==> src/rtl/unified_mem_arbiter.sv <==
// Shares one fixed-latency memory port between instruction fetch and the MEM stage,
// holding a global pipeline stall until every request of the current pipeline cycle is served.
module unified_mem_arbiter #(
  parameter int WIDTH   = 32,
  parameter int MEM_LAT = 2
) (
  input  logic             clk,
  input  logic             reset,
  input  logic             if_req,
  input  logic [WIDTH-1:0] if_addr,
  input  logic             mem_read,
  input  logic             mem_write,
  input  logic [WIDTH-1:0] mem_addr,
  input  logic [WIDTH-1:0] mem_wdata,
  output logic             m_en,
  output logic             m_we,
  output logic [WIDTH-1:0] m_addr,
  output logic [WIDTH-1:0] m_wdata,
  input  logic [WIDTH-1:0] m_rdata,
  output logic [WIDTH-1:0] if_rdata,
  output logic [WIDTH-1:0] d_rdata,
  output logic             stall_pipe
);

  localparam logic [1:0] IDLE   = 2'd0;
  localparam logic [1:0] BUSY_I = 2'd1;
  localparam logic [1:0] BUSY_D = 2'd2;

  localparam logic [3:0] LAT_M1 = 4'(MEM_LAT - 1);

  logic [1:0] state;
  logic [3:0] cnt;
  logic       i_done;
  logic       d_done;
  logic       d_req;
  logic       i_pend;
  logic       d_pend;

  assign d_req      = mem_read | mem_write;
  assign i_pend     = if_req & ~i_done;
  assign d_pend     = d_req & ~d_done;
  assign stall_pipe = i_pend | d_pend;

  always_ff @(posedge clk) begin
    if (reset) begin
      state    <= IDLE;
      cnt      <= 4'd0;
      i_done   <= 1'b0;
      d_done   <= 1'b0;
      m_en     <= 1'b0;
      m_we     <= 1'b0;
      m_addr   <= '0;
      m_wdata  <= '0;
      if_rdata <= '0;
      d_rdata  <= '0;
    end else begin
      // Pipeline advances this edge: open a fresh pipeline cycle.
      if (!stall_pipe) begin
        i_done <= 1'b0;
        d_done <= 1'b0;
      end
      case (state)
        IDLE: begin
          // Data first: the MEM stage holds the older instruction.
          if (d_pend) begin
            state   <= BUSY_D;
            m_addr  <= mem_addr;
            m_wdata <= mem_wdata;
            m_we    <= mem_write;
            m_en    <= 1'b1;
            cnt     <= LAT_M1;
          end else if (i_pend) begin
            state  <= BUSY_I;
            m_addr <= if_addr;
            m_we   <= 1'b0;
            m_en   <= 1'b1;
            cnt    <= LAT_M1;
          end else begin
            m_en <= 1'b0;
            m_we <= 1'b0;
          end
        end
        BUSY_I, BUSY_D: begin
          if (cnt != 4'd0) begin
            cnt <= cnt - 4'd1;
          end else begin
            // Completion: result is captured even if the request has since dropped.
            if (state == BUSY_I) begin
              if_rdata <= m_rdata;
              i_done   <= 1'b1;
            end else begin
              if (!m_we) d_rdata <= m_rdata;
              d_done <= 1'b1;
            end
            m_en  <= 1'b0;
            m_we  <= 1'b0;
            state <= IDLE;
          end
        end
        default: begin
          state <= IDLE;
          m_en  <= 1'b0;
          m_we  <= 1'b0;
        end
      endcase
    end
  end

endmodule

==> config.mk <==
export PLATFORM = asap7
export DESIGN_NAME = unified_mem_arbiter
export DESIGN_NICKNAME = d
export VERILOG_FILES = /design/src/rtl/unified_mem_arbiter.sv
export SDC_FILE = /design/constraint.sdc
export NUM_CORES = 1
export LEC_CHECK = 0
export BUFFER_PORTS_ARGS = -buffer_cell BUFx2_ASAP7_75t_R
export CORE_AREA = 1 1 14.3 14.5
export CORNER = TC
export CTS_CLUSTER_DIAMETER = 30
export DETAILED_ROUTE_END_ITERATION = 8
export DIE_AREA = 0 0 15.3 15.5
export GPL_TIMING_DRIVEN = 0
export PLACE_DENSITY = 0.82
export SETUP_SLACK_MARGIN = 20.0
export SLEW_MARGIN = 10
export SYNTH_ARGS = -nofsm -noshare
export SYNTH_HDL_FRONTEND = slang
export SYNTH_SLANG_ARGS = --single-unit
==> constraint.sdc <==
# times in ps, capacitances in fF
create_clock -name clk -period 290 [get_ports clk]
set_clock_uncertainty 10 [all_clocks]
set_input_delay 87 -clock clk [delete_from_list [all_inputs] [get_ports clk]]
set_output_delay 87 -clock clk [all_outputs]
set_load 5 [all_outputs]
; ---- Yosys cells after proc, flatten, opt, wreduce, memory -nomap -nowiden
; Index checks and enable logic that the tools add are counted.
[totals]
reg_bits = 138
in_bits = 133
output_inout_bits = 131
elab_cells = 60
[classes]
addsub = 1
n_eq_ne = 5
mux = 24
bitwise_logic = 9
reduce_logical = 11
[ops]
columns = op, count
row1 = 32-bit 2-to-1 mux, 2
row2 = 1-bit 2-to-1 mux, 12
row3 = 4-bit 2-to-1 mux, 3
row4 = 4-bit case mux with 2 select lines, 1
row5 = 2-bit 2-to-1 mux, 3
row6 = 2-bit AND reduction, 3
row7 = 3-bit AND reduction, 2
row8 = 1-bit NOT, 5
row9 = 2-bit != test (second input constant), 2
row10 = 1-bit case mux with 2 select lines, 2
row11 = 2-bit case mux with 2 select lines, 1
row12 = 4-bit AND reduction, 1
row13 = 2-bit nonzero test, 2
row14 = 4-bit nonzero test, 1
row15 = 4-bit by 1-bit subtractor with 4-bit output (second input constant), 1
row16 = 3-bit != test (second input constant), 1
row17 = 1-bit AND, 2
row18 = 2-bit by 1-bit equality test with 1-bit output (second input constant), 1
row19 = 2-bit equality test (second input constant), 1
row20 = 2-bit logical NOT, 1
row21 = 1-bit OR, 2
row22 = 2-bit OR reduction, 1

; ---- Depth between registers and ports, before layout
; Gate-level depths: netlist (run 1).
[depth]
depth_word = 7
mapped_depth = 7
mapped_depth_nobuf = 4

; ---- Worst setup path after synthesis (run 1)
; Ideal clock, no wire load.
[synth_timing]
kind = input-to-output
from = in mem_write
to = out stall_pipe
arrival_ps = 183.4
required_ps = 193.0
path_slack_ps = 9.6
path_stages = 3
path_buffers = 1
path_cell_list = OAI21x1 BUFx2 NAND2x1
[synth_between]
elab_chain_len = 3
[synth_lines]
columns = element, line
row1 = "start, declared", 12  ; input logic mem_write,
row2 = 1-bit OR, 39  ; assign d_req = mem_read | mem_write;
row3 = 1-bit AND, 41  ; assign d_pend = d_req & ~d_done;
row4 = 1-bit OR, 42  ; assign stall_pipe = i_pend | d_pend;
row5 = "end, declared", 22  ; output logic stall_pipe
; Every way passes these cells.

; ---- Worst setup path in the final report (run 1)
[layout_timing]
from = reg d_done
to = out stall_pipe
[layout_between]
elab_chain_len = 3
[layout_lines]
columns = element, line
row1 = "start, declared", 34  ; logic d_done;
row2 = "start signal, assigned", 49  ; d_done <= 1'b0;
row3 = "start signal, assigned", 60  ; d_done <= 1'b0;
row4 = "start signal, assigned", 93  ; d_done <= 1'b1;
row5 = 1-bit NOT, 41
row6 = 1-bit AND, 41
row7 = 1-bit OR, 42
; Every way passes these cells.

==> results by group, run 1 <==
Final layout
  – P&R area growth vs syn: 48.3%
  – Inserted Diodes: 0
  – Share of cells above drive strength 1: 59.8%
  – Fin nets: 1253
  – Commonest non-fill, non-tap cells in the layout: 282 x BUFx3, 170 x BUFx2, 138 x INVx1, 138 x DFFHQNx1, 129 x OA211x2
  – Register Area: 40.2 um^2
  – Final core occ: 75.1%
  – Area of the multi-input gates: 36.9 um^2
  – Fin cells: 1231
  – Commonest non-fill, non-tap cell in the layout: BUFx3
  – FILL cells: about 800

Setup path
  – Reg2Reg Setup Slack: 26 ps
  – Critical path endpoint category: output port
  – Most frequent cell on the critical path: BUFx6f
  – Worst EP required: roughly 190 ps
  – Reg-to-Reg End: d_rdata[8]
  – Reg-to-Reg Start: cnt[3]
  – Crit-path slowest cell: DFFHQNx1
  – Critical path endpoint: stall_pipe
  – Crit path DAT: 221 ps
  – Worst Reg-to-Reg Cells: 6
  – Critical Path Start Type: flip-flop
  – Crit path kind: reg -> out
  – CP startpoint: d_done
  – CP Cell Sequence: OAI21x1, BUFx6f, NAND2x2, BUFx6f
  – Max FO, Critical Path: 3
  – Worst path max stage delay: 62 ps

Clock tree
  – Sink Count: approximately 140
  – Clock buffer depth: 2
  – TritonCTS clock tree: done
  – Post-CTS Hold Fix Bufs: 0
  – CTS Buf Count: 17
  – Htree depth: 4
  – Clock-pin slew on the worst setup and hold paths: 15 ps
  – Root buf cell: BUFx4
  – Clk Latency, worst-skew pair: between 80 and 90 ps

Power and ir drop
  – Pleak: between 100 and 150 nW
  – Peak supply drop: 5620 uV
  – Cell Pwr Density: 16200 nW/um^2

Place
  – Final RePlAce weighted congestion: 0.591
  – Dpl ws: -36.0 ps
  – HPWL after DPL: between 1.5 and 2 mm
  – IO buf count: about 260
  – Placed Cells incl. Taps: ~1100

GRT
  – Routing usage on M2: 24.3%
  – M4 GRT Util: 5.54%
  – Grt total ovfl: 0
  – Busiest grt layer: M2
  – Pin count of the biggest net entering global routing: 17
  – Vias in the first global route: 7405
  – GRT Total Usage: between 10% and 20%
  – M3 GRT Util: between 20 and 25%
  – First-pass GRT wire length: 3.53 mm

Detailed routing
  – M4 wire len: between 300 and 400 um
  – Via density: between 6 and 7
  – Post-Route WL: approximately 2.4 mm
  – Wire length on M2: 818 um
  – Iter 0 DRT Violations: 173
  – M3 WL: 1.12 mm
  – Number of routed nets with antenna violations: 0
  – Remaining routing DRC violations: 0
  – Routed len/inst: 1.95 um
  – Total number of vias: approximately 8000
  – DR pass1 iterations: 4

Outcome
  – Failing checks: negative setup slack
  – Run status: complete, but fails checks

STA
  – Tmin final: 318 ps
  – Final worst slack: -28.1 ps
  – Pins over their slew limit: 0
  – Slew HR: 81.2%
  – Final Hold Vio Count: 0
  – Max Clk Rate: ~3.1 GHz
  – Crit share post-route: 110%
  – Setup tns final: -28.1 ps
  – Worst Max-Slew Pin Slew: ~60 ps
  – Unrepaired setup endpoints after global routing: true
  – Setup violations, final: 1

Die
  – DIE WIDTH: between 15 and 20 um
  – Row count: 49
  – Boundary Pins: 264
  – Die Y: around 16 um
  – Starting density of the core: 50.7%
  – Die ar.: between 200 and 250 um^2
  – Core ar.: 175 um^2

Yosys
  – Synthesized flop and latch total: 138
  – Syn nets: 826
  – Mapped Cells: 693
  – Cell area after synthesis: 88.7 um^2
  – Top area cells in the synthesized netlist: DFFHQNx1 45%, OA211x2 17%, NAND2x1 9.9%
  – Cell taking the most area after synthesis: DFFHQNx1
  – Yosys synthesis warning count: 1
  – Netlist cell types: 27
  – Area share of the largest cell type after synthesis: roughly 45%
  – Seq/Total Area, Yosys: 45.4%
  – Syn_area_per_cell: roughly 0.13 um^2

Job
  – Max_cap viols: 0

Min path
  – Worst Hold Depth: 2
  – Worst min path class: in -> reg
## worst max-delay path: cells and delay by family (launching register included)
| kind | cells | cell delay [ps] |
|---|---|---|
| flops | 1 | 62 |
| buf+inv | 2 | 42 |
| compound gates | 1 | 21 |
| simple gates | 1 | 11 |
## power by group
| group | switching, W | total [W] | internal (W) |
|---|---|---|---|
| clock network | 0.000230 | 0.000625 | 0.000395 |
| logic | 0.000381 | 0.000773 | 0.000391 |
| registers | 0.0000415 | 0.000728 | 0.000686 |
## kinds of logic after synthesis
kind of cell           synth area share (%)
XOR/XNOR                              0.181
flip-flops                             45.4
buffers and inverters                  13.1
AND/OR/NAND/NOR                        19.3
AO/OA/AOI/OAI                          22.1
## stage by stage
step | power [W] | cell area (um^2) | hold WS, ps
after floorplan | 0.00120 | 88.8 | 54.0
after global placement | 0.00135 | 111 | 56.9
after detailed placement | 0.00135 | 111 | 56.8
after CTS | 0.00208 | 127 | 12.9
after global routing | 0.00218 | 132 | 10.3
final | 0.00213 | 132 | 15.2
## registers in the layout, indices dropped and copies added, names as in the netlist
name,flops
d_done,1
m_we,1
i_done,1
state,2
if_rdata,32
m_en,1
cnt,4
d_rdata,32
m_wdata,32
m_addr,32
## routing by layer
metal,vias up,share of wire (%)
M1,3171,-
M2,4020,34
M3,612,47
M4,169,13
M5,0,6.3
M6,0,0
M7,-,0
## synthesized netlist by cell type
cell      instances
NAND2x2           2
AO21x1           33
NAND2x1         100
OA33x2            1
BUFx2            40
NOR2x1            5
OA21x2            7
OR2x2             2
AO33x2            1
OR3x1             1
OR5x1            33
AOI221x1          2
BUFx3             5
AO21x2            1
INVx1           139
BUFx6f            9
OA211x2         129
AND4x2            1
OAI21x1           1
BUFx4f            1
OR4x1             1
AND3x1            2
AND2x2           33
BUFx12f           3
XNOR2x2           1
DFFHQNx1        138
AND4x1            2
## repair_timing
item,4_1_cts,5_1_grt
setup buffers,92,53
gates cloned,0,0
pin swaps,0,2
setup endpoints to repair,134,206
resized for setup,135,6
## area by class of cell
cell class | instances | share of cell area, %
multi-input cells | 358 | 28.0
flip-flops and latches | 138 | 30.6
repair buffers | 408 | 25.8
well taps | 98 | 2.17
clock buffers | 27 | 4.14
clock inverters | 5 | 0.344
plain buffers | 58 | 4.32
inverters | 139 | 4.63
## worst min-delay path by stage
stage | to | start
floorplan | m_we | m_we
global placement | m_we | m_we
detailed placement | m_we | m_we
CTS | m_we | reset
global route | m_we | reset
finish | m_we | reset
Power figures use the tool's default switching activity.
==> inputs of run 2 (changes only) <==
--- a/config.mk
+++ b/config.mk
@@ -9,11 +9,12 @@
 export CORE_AREA = 1 1 14.3 14.5
 export CORNER = TC
 export CTS_CLUSTER_DIAMETER = 30
+export CTS_CLUSTER_SIZE = 30
 export DETAILED_ROUTE_END_ITERATION = 8
 export DIE_AREA = 0 0 15.3 15.5
 export GPL_TIMING_DRIVEN = 0
 export PLACE_DENSITY = 0.82
-export SETUP_SLACK_MARGIN = 20.0
+export SETUP_SLACK_MARGIN = 40.0
 export SLEW_MARGIN = 10
 export SYNTH_ARGS = -nofsm -noshare
 export SYNTH_HDL_FRONTEND = slang
==> results by group, run 2 (synthesis gave the netlist of run 1 again) <==
Outcome
  – Run status: complete, but fails checks
  – Failing checks: negative setup slack

Power and ir drop
  – Int Power: 0.00161 W
  – Pleak: 158 nW
  – Switching Share: between 30 and 40%
  – Clk network pwr share: 28.0%
  – Peak supply drop: 6670 uV
  – Sequential share of power: 31.2%
  – Net switching power: 0.000720 W
  – Cell Pwr Density: between 15000 and 20000 nW/um^2
  – Combinational power share: 40.8%
  – Tot Pwr: 0.00233 W

Place
  – HPWL after DPL: 1.67 mm
  – Final RePlAce weighted congestion: 0.577
  – IO buf count: 263
  – Placed Cells incl. Taps: 1054
  – Placed Area: roughly 110 um^2

Setup path
  – Crit path kind: reg -> out
  – Critical path endpoint category: output port
  – Worst EP required: 193 ps
  – Critical Path Start Type: flip-flop
  – Crit path DAT: ~220 ps
  – Max FO, Critical Path: 3

Clock tree
  – TritonCTS clock tree: done
  – CTS Buf Count: 17
  – Root buf cell: BUFx4
  – Clk Latency, worst-skew pair: 84 ps
  – Post-CTS Hold Fix Bufs: 0
  – Sink Count: 138
  – Clock-pin slew on the worst setup and hold paths: between 15 and 20 ps
  – Htree depth: 4
  – Clock buffer depth: 2

GRT
  – First-pass GRT wire length: 3.80 mm
  – Vias in the first global route: 7786
  – GRT Total Usage: 12.5%
  – Grt total ovfl: 0
  – Pin count of the biggest net entering global routing: 17

Detailed routing
  – Total number of vias: 8295
  – Iter 0 DRT Violations: 163
  – Routed len/inst: 2.07 um
  – Remaining routing DRC violations: 0
  – M4 wire len: 356 um
  – M3 WL: 1.31 mm
  – Via density: roughly 6.5
  – DR pass1 iterations: 4
  – Wire length on M2: slightly above 800 um
  – Post-Route WL: roughly 2.6 mm
  – Number of routed nets with antenna violations: 0

Die
  – Boundary Pins: 264
  – DIE WIDTH: 15.3 um
  – Starting density of the core: between 50 and 60%
  – Row count: 49
  – Die Y: 15.5 um
  – Die ar.: 237 um^2
  – Core ar.: 175 um^2

STA
  – Setup violations, final: 1
  – Worst Max-Slew Pin Slew: 61.7 ps
  – Final worst slack: -29.9 ps
  – Tmin final: about 320 ps
  – Slew HR: 80.7%
  – Max Clk Rate: 3.13 GHz
  – Crit share post-route: 110%
  – Setup tns final: -29.9 ps
  – Unrepaired setup endpoints after global routing: true
  – Pins over their slew limit: 0
  – Final Hold Vio Count: 0

Final layout
  – Inserted Diodes: 0
  – Area of the multi-input gates: 40.6 um^2
  – Design area: about 140 um^2
  – Register Area: 40.2 um^2
  – Fin cells: 1279
  – P&R area growth vs syn: 62.8%
  – Share of cells above drive strength 1: 66.7%
  – FILL cells: between 600 and 700
  – Commonest non-fill, non-tap cells in the layout: 297 x BUFx3, 159 x BUFx2, 138 x DFFHQNx1
  – Fin nets: 1301
  – Commonest non-fill, non-tap cell in the layout: BUFx3

Job
  – Max_cap viols: 0

Min path
  – Worst min path class: in -> reg
==> run 2: layout make-up <==
class / instances / area share, %
repair buffers: 456 / 28.4
multi-input cells: 358 / 28.1
flip-flops and latches: 138 / 27.9
plain buffers: 58 / 5.16
inverters: 139 / 4.23
clock buffers: 29 / 4.05
well taps: 98 / 1.98
clock inverters: 3 / 0.222
==> run 2: worst max-delay path, cell delays in order (launching register included) <==
cell and delay [ps]:
DFFHQNx1 62, OAI21x1 22, BUFx6f 23, NAND2x2 11, BUFx6f 20
==> run 2: path summary, 6_finish.rpt <==
path	from	endpoint	slack [ps]	cells after the start
hold / removal	reset	m_we	14	2
hold reg to reg	m_we	m_we	57	2
setup / recovery	d_done	stall_pipe	-30	4
setup reg to reg	d_done	m_wdata[1]	14	9
==> run 2: repair_timing <==
| item | in CTS | in global routing |
|---|---|---|
| gates resized for setup | 217 | 31 |
| cloned | 13 | 2 |
| setup endpoints to repair | 246 | 259 |
| pin swaps | 54 | 43 |
| setup buffers | 122 | 56 |
==> run 2: power groups by stage <==
stage               Combinational [W]  Sequential, W  Clock, W
CTS                          0.000870       0.000728  0.000654
global placement             0.000633       0.000761         0
floorplan                    0.000486       0.000757         0
detailed placement           0.000636       0.000762         0
global route                 0.000981       0.000732  0.000673
finish                       0.000952       0.000729  0.000654
==> run 2: through the flow <==
stage               util [%]  setup slack, ps  hold slack [ps]
floorplan                  -             28.3             54.0
global placement        65.0            -30.0             56.1
detailed placement      65.0            -30.0             58.2
CTS                     78.7            -31.7             13.5
global route            82.5            -38.1             11.2
finish                  82.5            -29.9             13.7
==> run 2: layer usage <==
| metal | GRT usage [%] | vias up | part of all wire, % |
|---|---|---|---|
| M7 | 0 | - | 0 |
| M6 | 0 | 0 | 0 |
| M2 | 25.2 | 4237 | 31 |
| M1 | - | 3267 | - |
| M5 | 4.67 | 2 | 5.8 |
| M3 | 25.3 | 633 | 49 |
| M4 | 6.01 | 156 | 13 |
==> inputs of run 3 (changes only) <==
--- a/config.mk
+++ b/config.mk
@@ -6,14 +6,17 @@
 export NUM_CORES = 1
 export LEC_CHECK = 0
 export BUFFER_PORTS_ARGS = -buffer_cell BUFx2_ASAP7_75t_R
-export CORE_AREA = 1 1 14.3 14.5
+export CAP_MARGIN = 20
+export CORE_AREA = 1 1 14.2 14.4
 export CORNER = TC
+export CTS_BUF_LIST = BUFx2_ASAP7_75t_R
 export CTS_CLUSTER_DIAMETER = 30
 export CTS_CLUSTER_SIZE = 30
 export DETAILED_ROUTE_END_ITERATION = 8
-export DIE_AREA = 0 0 15.3 15.5
+export DIE_AREA = 0 0 15.2 15.4
 export GPL_TIMING_DRIVEN = 0
-export PLACE_DENSITY = 0.82
+export PLACE_DENSITY = 0.83
+export REMOVE_ABC_BUFFERS = 1
 export SETUP_SLACK_MARGIN = 40.0
 export SLEW_MARGIN = 10
 export SYNTH_ARGS = -nofsm -noshare
==> results by group, run 3 (synthesis gave the netlist of run 1 again) <==
Outcome
  – Run status: complete, but fails checks
  – Failing checks: negative setup slack

Clock tree
  – Root buf cell: BUFx2
  – TritonCTS clock tree: done
  – Clock-pin slew on the worst setup and hold paths: 44 ps
  – Htree depth: 4
  – Sink Count: 138
  – CTS Buf Count: 17
  – Clk Latency, worst-skew pair: 86 ps
  – Clock buffer depth: 2

Final layout
  – Design area: around 130 um^2
  – Area of the multi-input gates: 38.2 um^2
  – FILL cells: 746
  – Commonest non-fill, non-tap cells in the layout: 279 x BUFx3, 150 x BUFx2, 137 x INVx1
  – Share of cells above drive strength 1: approximately 60%
  – Final core occ: 72.8%
  – Inserted Diodes: 0
  – Register Area: between 40 and 50 um^2
  – Commonest non-fill, non-tap cell in the layout: BUFx3
  – P&R area growth vs syn: 42.5%
  – Fin nets: ~1200

GRT
  – Pin count of the biggest net entering global routing: 60
  – Grt total ovfl: 0
  – GRT Total Usage: 12.1%
  – Vias in the first global route: 7386
  – First-pass GRT wire length: 3.67 mm

Power and ir drop
  – Net switching power: 0.000650 W
  – Peak supply drop: around 3900 uV
  – Cell Pwr Density: 14100 nW/um^2
  – Int Power: 0.00113 W
  – Clk network pwr share: 17.6%
  – Combinational power share: 41.8%
  – Sequential share of power: 40.6%
  – Pleak: 129 nW
  – Switching Share: 36.6%

Place
  – Placed Area: 107 um^2
  – IO buf count: between 200 and 300
  – HPWL after DPL: between 1 and 1.5 mm
  – Final RePlAce weighted congestion: about 0.56
  – Dpl ws: -196 ps

Detailed routing
  – Total number of vias: 8019
  – Number of routed nets with antenna violations: 0
  – Post-Route WL: roughly 2.4 mm
  – Iter 0 DRT Violations: 244
  – Routed len/inst: 2.02 um
  – Remaining routing DRC violations: 0
  – Via density: 6.69
  – DR pass1 iterations: 4

Die
  – Die Y: between 15 and 20 um
  – Starting density of the core: 51.1%
  – DIE WIDTH: 15.2 um
  – Core ar.: 174 um^2
  – Boundary Pins: 264
  – Die ar.: 234 um^2
  – Row count: 49

Setup path
  – Critical path endpoint category: flip-flop
  – Critical Path Start Type: flip-flop
  – Crit path kind: reg -> reg
  – Max FO, Critical Path: 14
  – Worst EP required: 351 ps
  – Crit path DAT: approximately 380 ps

STA
  – Max Clk Rate: between 3 and 4 GHz
  – Unrepaired setup endpoints after global routing: true
  – Setup violations, final: 53
  – Pins over their slew limit: 0
  – Worst Max-Slew Pin Slew: approximately 140 ps
  – Crit share post-route: 109%
  – Setup tns final: -335 ps
  – Tmin final: ~320 ps
  – Final Hold Vio Count: 0
  – Slew HR: 55.9%
  – Final worst slack: -26.6 ps
  – WHS: 15.2 ps

Min path
  – Worst min path class: in -> reg

Job
  – Max_cap viols: 0
run 3: cell count changes in the layout (fill, tap and decap cells not counted), sizes merged:
| cell | change |
|---|---|
| INV | +11 |
| NAND2 | +2 |
| OAI21 | +1 |
| AND3 | +1 |
| AO21 | +4 |
| OR2 | +1 |
| OA21 | +1 |
| BUF | -102 |
| CKINVDC | +1 |
run 3: power by group through the flow:
stage	clock network, W	registers, W	logic, W
2_1_floorplan	0	0.000751	0.000415
3_3_place_gp	0	0.000756	0.000565
3_5_place_dp	0	0.000756	0.000564
4_1_cts	0.000313	0.000720	0.000710
5_1_grt	0.000330	0.000726	0.000771
6_report	0.000313	0.000722	0.000744
run 3: path summary, 6_finish.rpt:
| path | from | endpoint | slack [ps] | cells past startpoint |
|---|---|---|---|---|
| worst max-delay path | state[1] | d_rdata[10] | -27 | 6 |
| worst min-delay path | mem_wdata[27] | m_wdata[27] | 15 | 2 |
| worst max register to register | state[1] | d_rdata[10] | -27 | 6 |
| worst min register to register | m_we | m_we | 54 | 2 |
run 3: stage by stage:
step                      cells  total power (W)
after floorplan             635          0.00117
after global placement      996          0.00132
after detailed placement   1003          0.00132
after CTS                  1159          0.00174
after global routing       1199          0.00183
final                      1199          0.00178
run 3: what timing repair did:
action,4_1_cts,5_1_grt
setup buffers,114,39
gates cloned,10,0
endpoints found under the hold margin,0,2
hold buffers,0,1
gates resized for setup,150,0
setup endpoints to repair,268,265
pin swaps,9,0
run 3: area by class of cell:
| type | instances | area share [%] |
|---|---|---|
| Inverter | 139 | 4.86 |
| Sequential cell | 138 | 31.9 |
| Tap cell | 98 | 2.26 |
| Clock buffer | 17 | 0.980 |
| Timing Repair Buffer | 424 | 28.6 |
| Multi-Input combinational cell | 368 | 30.2 |
| Clock inverter | 15 | 1.18 |
run 3: routing by layer:
layer  up-vias  wire [um]  track usage, %
M3         675       1160            23.7
M1        3124          -               -
M4         162        331            5.62
M7           -          0               0
M6           2          0               0
M5           2        156            5.31
M2        4054        781            25.1
run 3: critical path, stage by stage, from the launching register on:
cell	delay (ps)
DFFHQNx1	95
OR5x2	68
BUFx6f	27
BUFx6f	26
BUFx6f	27
NAND2x1	13
OA211x2	27
